**src/rtl/rstcon_pkg.sv**
```systemverilog
// Shared definitions for the rstcon reset controller: FSM encodings, cause codes
// and the parameter-legality check used at elaboration.
package rstcon_pkg;

    typedef enum logic [1:0] {
        ST_HOLD    = 2'd0,
        ST_STRETCH = 2'd1,
        ST_RELEASE = 2'd2,
        ST_RUN     = 2'd3
    } rstcon_state_e;

    localparam logic [1:0] CAUSE_POR = 2'b01;
    localparam logic [1:0] CAUSE_SW  = 2'b10;

    function automatic bit rstcon_params_ok(input int unsigned sync_stages,
                                            input int unsigned n_ch,
                                            input int unsigned stretch_cyc,
                                            input int unsigned ch_gap);
        return (sync_stages >= 2) && (n_ch >= 1) && (n_ch <= 16) &&
               (stretch_cyc >= 1) && (ch_gap >= 1);
    endfunction

endpackage

```
**src/rtl/rstcon_sync_chain.sv**
```systemverilog
// Reset synchroniser: asserts immediately on rst_async, releases rst_sync
// after STAGES rising edges of clk.
module rstcon_sync_chain #(
    parameter int unsigned STAGES = 2
) (
    input  logic clk,
    input  logic rst_async,
    output logic rst_sync
);

    logic [STAGES-1:0] sync_q;

    always_ff @(posedge clk or posedge rst_async) begin
        if (rst_async) begin
            sync_q <= '1;
        end else begin
            sync_q <= {sync_q[STAGES-2:0], 1'b0};
        end
    end

    assign rst_sync = sync_q[STAGES-1];

endmodule

```
**src/rtl/rstcon_seq.sv**
```systemverilog
// Multi-channel reset sequencer: stretched, index-ordered channel release plus
// CSR software reset. Define RSTCON_CAUSE_EN to add the rst_cause output.
module rstcon_seq
    import rstcon_pkg::*;
#(
    parameter int unsigned SYNC_STAGES = 2,
    parameter int unsigned N_CH        = 4,
    parameter int unsigned STRETCH_CYC = 16,
    parameter int unsigned CH_GAP      = 8
) (
    input  logic            clk,
    input  logic            rst_async,
    input  logic            sw_rst_req,
    input  logic [N_CH-1:0] sw_rst_ch,
    output logic [N_CH-1:0] rst_out,
    output logic            rst_done,
    output logic            busy
`ifdef RSTCON_CAUSE_EN
    ,
    output logic [1:0]      rst_cause
`endif
);

    localparam int unsigned CNT_MAX = (STRETCH_CYC > CH_GAP) ? STRETCH_CYC : CH_GAP;
    localparam int unsigned CNT_W   = $clog2(CNT_MAX + 1);

    if (!rstcon_params_ok(SYNC_STAGES, N_CH, STRETCH_CYC, CH_GAP)) begin : g_param_err
        $error("rstcon_seq: illegal parameter set");
    end

    rstcon_state_e    state, state_nxt;
    logic [CNT_W-1:0] cnt, cnt_nxt;
    logic [N_CH-1:0]  pend_nxt;
    logic [N_CH-1:0]  pend_rel;
    logic             rst_sync;
    logic             stretch_step;
    logic             release_one;

    rstcon_sync_chain #(
        .STAGES (SYNC_STAGES)
    ) u_sync (
        .clk       (clk),
        .rst_async (rst_async),
        .rst_sync  (rst_sync)
    );

    // rst_out doubles as the pending mask; releasing clears its lowest set bit
    assign pend_rel = rst_out & (rst_out - N_CH'(1));

    // The edge where rst_sync drops is T0, so HOLD with rst_sync low is already the first stretch step
    assign stretch_step = (state == ST_STRETCH) || ((state == ST_HOLD) && !rst_sync);

    always_comb begin
        state_nxt   = state;
        cnt_nxt     = cnt;
        pend_nxt    = rst_out;
        release_one = 1'b0;
        case (state)
            ST_HOLD, ST_STRETCH: begin
                if (stretch_step) begin
                    if (cnt == CNT_W'(STRETCH_CYC - 1)) begin
                        release_one = 1'b1;
                    end else begin
                        cnt_nxt   = cnt + CNT_W'(1);
                        state_nxt = ST_STRETCH;
                    end
                end
            end
            ST_RELEASE: begin
                if (cnt == CNT_W'(CH_GAP - 1)) begin
                    release_one = 1'b1;
                end else begin
                    cnt_nxt = cnt + CNT_W'(1);
                end
            end
            ST_RUN: begin
                if (sw_rst_req && (sw_rst_ch != '0)) begin
                    pend_nxt  = sw_rst_ch;
                    cnt_nxt   = '0;
                    state_nxt = ST_STRETCH;
                end
            end
            default: state_nxt = ST_HOLD;
        endcase
        if (release_one) begin
            pend_nxt  = pend_rel;
            cnt_nxt   = '0;
            state_nxt = (pend_rel == '0) ? ST_RUN : ST_RELEASE;
        end
    end

    always_ff @(posedge clk or posedge rst_async) begin
        if (rst_async) begin
            state    <= ST_HOLD;
            cnt      <= '0;
            rst_out  <= '1;
            rst_done <= 1'b0;
            busy     <= 1'b1;
        end else begin
            state    <= state_nxt;
            cnt      <= cnt_nxt;
            rst_out  <= pend_nxt;
            rst_done <= (state_nxt == ST_RUN);
            busy     <= (state_nxt != ST_RUN);
        end
    end

`ifdef RSTCON_CAUSE_EN
    // Cause is latched on the edge a software sequence starts
    always_ff @(posedge clk or posedge rst_async) begin
        if (rst_async) begin
            rst_cause <= CAUSE_POR;
        end else if ((state == ST_RUN) && sw_rst_req && (sw_rst_ch != '0)) begin
            rst_cause <= CAUSE_SW;
        end
    end
`endif

endmodule
```
**config.mk**
```make
export PLATFORM = ihp-sg13g2
export DESIGN_NAME = rstcon_seq
export DESIGN_NICKNAME = d
export VERILOG_FILES = /design/src/rtl/rstcon_pkg.sv /design/src/rtl/rstcon_sync_chain.sv /design/src/rtl/rstcon_seq.sv
export SDC_FILE = /design/constraint.sdc
export NUM_CORES = 1
export LEC_CHECK = 0
export BUFFER_PORTS_ARGS = -buffer_cell sg13g2_buf_2
export CAP_MARGIN = 40
export CORE_AREA = 20 20 83 86
export CTS_BUF_LIST = sg13g2_buf_8
export DETAILED_ROUTE_END_ITERATION = 12
export DIE_AREA = 0 0 103 106
export GPL_ROUTABILITY_DRIVEN = 0
export PLACE_DENSITY_LB_ADDON = 0.2
export SKIP_CTS_REPAIR_TIMING = 1
export SLEW_MARGIN = 5
export SYNTH_ARGS = -nofsm -noshare
export SYNTH_HDL_FRONTEND = slang
export SYNTH_SLANG_ARGS = --single-unit
```
**constraint.sdc**
```tcl
create_clock -name clk -period 1.6 [get_ports clk]
set_clock_uncertainty 0.2 [all_clocks]
set_input_delay 0.32 -clock clk [delete_from_list [all_inputs] [get_ports clk]]
set_output_delay 0.32 -clock clk [all_outputs]
set_load 0.1 [all_outputs]
```
==> results.ini, run 1 <==
[min_path]
hp-class = flip-flop to flip-flop
hp-start = u_sync.sync_q[0]$_DFF_PP1_
holdPathEnd = u_sync.sync_q[1]$_DFF_PP1_
holdPathStages = 0

[routing]
wire_per_inst_microns = 22.7
num_vias = 619
wl_metal2_microns = 1110
wl_metal3_microns = 1130
wl_metal4_microns = 0
post-route-drc-count = 0
drt_iter0_markers = 43
drt-total-wl_microns = 2240
drt_first_pass_iters = 2
viasPerCell = 6.25
ant_nets = 0

[finish]
final_core_util_pct = 42.5
fin_nets = 107
drive_gt1_share_pct = 22.2
syn2layout_area_growth_pct = 16.4
layout.cells.non_filler = 99
n_antenna_cell = 0
nFillCells = 255

[power]
powerDensity_nw_per_um2 = 981
vdd_drop_max_v = 0.00936
leakagePower_nw = 139

[worst_setup_path]
arrival_ns = 1.15
crit_fanout = 7
cp_num_buf_inv = 0
r2r_slack_ns = 0.25
ff2ff_path_depth = 4
worstSetupEndpointType = flip-flop
worstPathCellList = nand4_1, nor2_2, nor2_1, a221oi_1
worstSetupPathType = flip-flop to flip-flop
r2r-end = rst_out[1]$_DFFE_PP1P_
r2r_start = cnt[0]$_DFFE_PP0P_
crit_required_ns = 1.39
critPathTopFamily = simple AND/OR/NAND/NOR gates
slowest_stage = nand4_1
start_kind = flip-flop
max_stage_delay_ns = 0.30

[timing]
setup_viol = 0
relSlewSlack_pct = 88.9
drv_fanout = 0
min_period_over_period_pct = 84.7
tightest_slew_ns = 0.279
holdWs_ns = -0.00857
min_period_ns = 1.35
rsz0062_at_grt = false
finalHoldViolCount = 1
setup_tns_ns = 0
slew_viol_final = 0
fmax_mhz = 738

[grt]
grt_pass1_vias = 649
grt_pass1_wl_microns = 3870
grt.total_usage_pct = 3.37
grt_max_degree = 9
antenna_found_initial = 0
gr-total-overflow = 0

[logic_synthesis]
synth_cells = 81
netlist_area_sq_um = 1380
synth_seq_cells = 15
synth_area_per_cell_sq_um = 17.0
ys_warn_count = 1
synth_seq_area_share_pct = 53.3
ys_types = 27
synthesis.nets = 88

[placed_design]
hpwl_microns = 1790
placed_cells = 93
port_buffers = 12

[clock_network]
cts-root-buf = buf_8
clock_latency_ns = 0.14
cts_tree = done
cts_sinks = 15
cts.path.max_buffers = 2
clk_pin_slew_ns = 0.02
tritoncts.num_buffers = 5
ctsHtreeMaxLevel = 2

[floorplan]
fp.dieW_microns = 103
tap-cell-count = 0
core_area_sq_um = 3770
ioPinCount = 13
start_util_pct = 36.5
die_h_microns = 106
row_count = 16
dieArea_sq_um = 10900

[status]
outcome = complete, but fails checks
violations = hold timing

[run]
cap_viol_max_count = 0

power breakdown:
part	internal, mW	switching, mW	total (mW)
sequential	0.672	0.0750	0.747
clock	0.231	0.107	0.339
combinational	0.155	0.334	0.489
total	1.06	0.516	1.57
placed cells by master (no fill, tap or decap), types with 2 or more instances in the layout:
master / instances
buf_8: 5
nand3_1: 3
inv_1: 8
nand2_1: 4
nor2b_1: 3
nor2_1: 5
nor3_1: 3
buf_2: 13
dfrbpq_1: 15
o21ai_1: 7
a22oi_1: 2
and4_1: 2
nor4_1: 2
a21oi_1: 6
or2_1: 2
mux2_1: 2
nand3b_1: 2
and3_1: 2
a221oi_1: 2
and2_1: 3
sequential cells by signal (all words and copies together) (netlist names):
name           flops
rst_out            4
u_sync.sync_q      2
busy               1
cnt                5
rst_done           1
state              2
cells by family after synthesis:
logic type	after synthesis	synth area share (%)
flip-flops	15	53.3
AND/OR/NAND/NOR	35	24.9
other	1	0.526
AO/OA/AOI/OAI	18	13.3
buffers and inverters	9	4.34
multiplexers	2	2.63
XOR/XNOR	1	1.05
metrics by stage:
stage	area (sq um)	setup slack (ns)	hold WS [ns]	power, mW
floorplan	1380	0.311	-0.0164	1.14
global placement	1480	0.234	-0.0155	1.24
detailed placement	1480	0.217	-0.0158	1.24
CTS	1610	0.254	-0.00853	1.59
global route	1610	0.121	0.000152	1.65
finish	1610	0.246	-0.00857	1.57
routing by layer:
layer	vias up	GRT usage, %	share of wire, %
Metal1	334	-	-
Metal4	0	0	0
Metal5	-	0	0
Metal2	283	8.14	49
Metal3	2	5.69	51
worst reg2reg max path, stage delays in order, from the launching register on:
cell,delay [ns]
dfrbpq_1,0.25
nand4_1,0.30
nor2_2,0.22
nor2_1,0.11
a221oi_1,0.14
worst max-delay path by stage:
| stage | slack (ns) | startpoint | endpoint | cells after the start |
|---|---|---|---|---|
| final | 0.25 | cnt[0]$_DFFE_PP0P_ | rst_out[1]$_DFFE_PP1P_ | 4 |
| after global routing | 0.12 | cnt[0]$_DFFE_PP0P_ | rst_out[1]$_DFFE_PP1P_ | 4 |
| after CTS | 0.25 | cnt[0]$_DFFE_PP0P_ | rst_out[1]$_DFFE_PP1P_ | 4 |
| after detailed placement | 0.22 | sw_rst_ch[2] | rst_out[2]$_DFFE_PP1P_ | 6 |
| after global placement | 0.23 | sw_rst_ch[2] | rst_out[2]$_DFFE_PP1P_ | 6 |
| after floorplan | 0.31 | rst_out[0]$_DFFE_PP1P_ | busy$_DFF_PP1_ | 5 |
Yosys cell counts:
cell type  instances  area [sq um]
a21o_2             1          14.5
a21oi_1            6          54.4
a221oi_1           2          29.0
a22oi_1            2          21.7
and2_1             3          27.2
and3_1             2          25.4
and4_1             2          29.0
buf_4              1          14.5
dfrbpq_1          15           735
inv_1              7          38.1
inv_2              1          7.26
mux2_1             2          36.3
nand2_1            4          29.0
nand3_1            3          27.2
nand3b_1           2          25.4
nand4_1            1          10.9
nor2_1             5          36.3
nor2_2             1          10.9
nor2b_1            3          27.2
nor2b_2            1          12.7
nor3_1             3          27.2
nor4_1             2          21.8
o21ai_1            7          63.5
or2_1              2          18.1
or4_1              1          14.5
tiehi              1          7.26
xnor2_1            1          14.5
layout make-up:
class	count	area, sq um	share of cell area, %
clock buffer	5	118	7.34
clock inverter	1	5.44	0.339
inverter	8	45.4	2.82
multi-input combinational	56	577	35.9
sequential	15	735	45.8
tie	1	7.26	0.452
timing repair buffer	13	118	7.34
No activity file was read; power rests on OpenSTA's default activity.
==> run 2, diff against run 1 <==
clock period = 1.2 ns   (was 1.6 ns; I/O delays follow)
==> results.ini, run 2 (synthesis results as in run 1) <==
[finish]
drive_gt1_share_pct = 26.3  ; was 22.2%
largest_reg_flops = 5  ; unchanged
fin_nets = 122  ; was 107
fin_area_sq_um = 1740  ; was 1610 sq um
final_common_cell = buf_1  ; was dfrbpq_1
syn2layout_area_growth_pct = 26.2  ; was 16.4%
mostFrequentLayoutCells = 14 x buf_1, 13 x dfrbpq_1, 13 x buf_2  ; was 15 x dfrbpq_1, 13 x buf_2, 8 x inv_1
reg_top3 = cnt x5, rst_out x4  ; unchanged
top_register = cnt  ; unchanged
n_antenna_cell = 0  ; unchanged

[run]
cap_viol_max_count = 0  ; unchanged

[grt]
grt_pass1_wl_microns = 3960  ; was 3870 microns
grt_pass1_vias = 688  ; was 649
grt.total_usage_pct = 3.54  ; was 3.37%
antenna_found_initial = 0  ; unchanged
gr-total-overflow = 0  ; unchanged
grt_max_degree = 9  ; unchanged

[floorplan]
die_h_microns = 106  ; unchanged
dieArea_sq_um = 10900  ; unchanged
row_count = 16  ; unchanged
ioPinCount = 13  ; unchanged
tap-cell-count = 0  ; unchanged
start_util_pct = 36.5  ; unchanged
fp.dieW_microns = 103  ; unchanged
core_area_sq_um = 3770  ; unchanged

[routing]
num_vias = 661  ; was 619
drt_first_pass_iters = 4  ; was 2
ant_nets = 0  ; unchanged
viasPerCell = 5.80  ; was 6.25
wire_per_inst_microns = 20.5  ; was 22.7 microns
drt_iter0_markers = 33  ; was 43
post-route-drc-count = 0  ; unchanged
drt-total-wl_microns = 2340  ; was 2240 microns

[power]
p_int_mw = 1.44  ; was 1.06 mW
power.total_mw = 2.14  ; was 1.57 mW
vdd_drop_max_v = 0.00633  ; was 0.00936 V
powerDensity_nw_per_um2 = 1230  ; was 981 nW/um^2
p_switching_uw = 695  ; was 516 uW
p_seq_share_pct = 46.5  ; was 47.5%
netSwitchingFraction_pct = 32.5  ; was 32.8%
clkPwrFrac_pct = 20.7  ; was 21.5%
combPwrFrac_pct = 32.8  ; was 31.0%
leakagePower_nw = 136  ; was 139 nW

[worst_setup_path]
worstSetupPathType = input pin to flip-flop  ; was flip-flop to flip-flop
arrival_ns = 0.94  ; was 1.15 ns
ff2ff_path_depth = 5  ; was 4
slowest_stage = or4_1  ; was nand4_1
startpoint = sw_rst_ch[2]  ; was cnt[0]$_DFFE_PP0P_
worstPathCellList = buf_2, or4_1, and3_1, mux2_1, nor2b_1, a21oi_1  ; was nand4_1, nor2_2, nor2_1, a221oi_1
start_kind = input pin  ; was flip-flop
crit_fanout = 3  ; was 7
cp_num_buf_inv = 1  ; was 0
max_stage_delay_ns = 0.24  ; was 0.30 ns
r2r_start = state[1]$_DFF_PP0_  ; was cnt[0]$_DFFE_PP0P_
crit_required_ns = 1.02  ; was 1.39 ns
r2r_slack_ns = 0.08  ; was 0.25 ns
worstSetupEndpointType = flip-flop  ; unchanged
critPathTopFamily = simple AND/OR/NAND/NOR gates  ; unchanged
critical_path_depth = 6  ; was 4

[timing]
rsz0062_at_grt = true  ; was false
relSlewSlack_pct = 89.8  ; was 88.9%
min_period_ns = 1.13
drv_fanout = 0  ; unchanged
holdWs_ns = -0.00456  ; was -0.00857 ns
setup_tns_ns = 0  ; unchanged
tightest_slew_ns = 0.255  ; was 0.279 ns
fmax_mhz = 887
finalHoldViolCount = 1  ; unchanged
min_period_over_period_pct = 94.0
setup_viol = 0  ; unchanged
slew_viol_final = 0  ; unchanged

[min_path]
hp-start = u_sync.sync_q[0]$_DFF_PP1_  ; unchanged
holdPathStages = 0  ; unchanged
hp-class = flip-flop to flip-flop  ; unchanged

[clock_network]
ctsHtreeMaxLevel = 2  ; unchanged
cts_sinks = 15  ; unchanged
cts.path.max_buffers = 2  ; unchanged
cts_tree = done  ; unchanged
clk_pin_slew_ns = 0.02  ; about the same
cts-root-buf = buf_8  ; unchanged
tritoncts.num_buffers = 5  ; unchanged
clock_latency_ns = 0.14  ; about the same

[placed_design]
placed_cell_area_sq_um = 1600  ; was 1480 sq um
port_buffers = 12  ; unchanged
hpwl_microns = 1940  ; was 1790 microns

[status]
outcome = complete, but fails checks  ; unchanged
violations = hold timing  ; unchanged

run 2: cell types whose count changed in the layout (fill, tap and decap cells not counted), moves of 2 or more:
cell	before	now
inv_1	8	5
dfrbpq_1	15	13
dfrbpq_2	0	2
buf_1	0	14
inv_2	1	4
run 2: power by group through the flow:
stage                     Sequential (mW)  Combinational [mW]  Clock [mW]
after detailed placement            0.994               0.703           0
after CTS                           0.992               0.702       0.452
after global placement              0.991               0.694           0
final                               0.994               0.700       0.443
after global routing                 1.01               0.768       0.475
after floorplan                      1.00               0.520           0
run 2: final cells by class:
class,count,area [sq um]
inverter,8,50.8
fill,233,2030
clock inverter,1,5.44
multi-input combinational,56,586
timing repair buffer,28,234
clock buffer,5,118
tie,1,7.26
sequential,15,738
run 2: through the flow:
| step | hold WS [ns] | cells | worst slack, ns | util (%) |
|---|---|---|---|---|
| 2_1_floorplan | -0.0164 | 81 | 0.00329 | - |
| 3_3_place_gp | -0.0107 | 108 | -0.0437 | 42.5 |
| 3_5_place_dp | -0.00955 | 108 | -0.0557 | 42.5 |
| 4_1_cts | -0.00332 | 114 | 0.0293 | 45.7 |
| 5_1_grt | 0.00225 | 114 | -0.0165 | 46.1 |
| 6_report | -0.00456 | 114 | 0.0720 | 46.1 |
run 2: worst paths after layout:
path,endpoint
worst max-delay path,rst_out[2]$_DFFE_PP1P_
worst min-delay path,u_sync.sync_q[1]$_DFF_PP1_
worst max register to register,rst_out[2]$_DFFE_PP1P_
worst min register to register,u_sync.sync_q[1]$_DFF_PP1_
max in group asynchronous,state[0]$_DFF_PP0_
min in group asynchronous,cnt[4]$_DFFE_PP0P_
run 2: layer usage:
layer	wire length [microns]	vias up	part of all wire (%)	GRT usage, %
Metal1	-	369	-	-
Metal2	1150	288	49	8.23
Metal3	1170	4	50	6.19
Metal4	15	0	0.64	0
Metal5	0	-	0	0
run 2: worst reg2reg max path, delay by kind of cell (launching register included):
kind / cells / stage delay [ns]
flops: 1 / 0.21
simple gates: 3 / 0.36
compound gates: 1 / 0.06
mux: 1 / 0.17
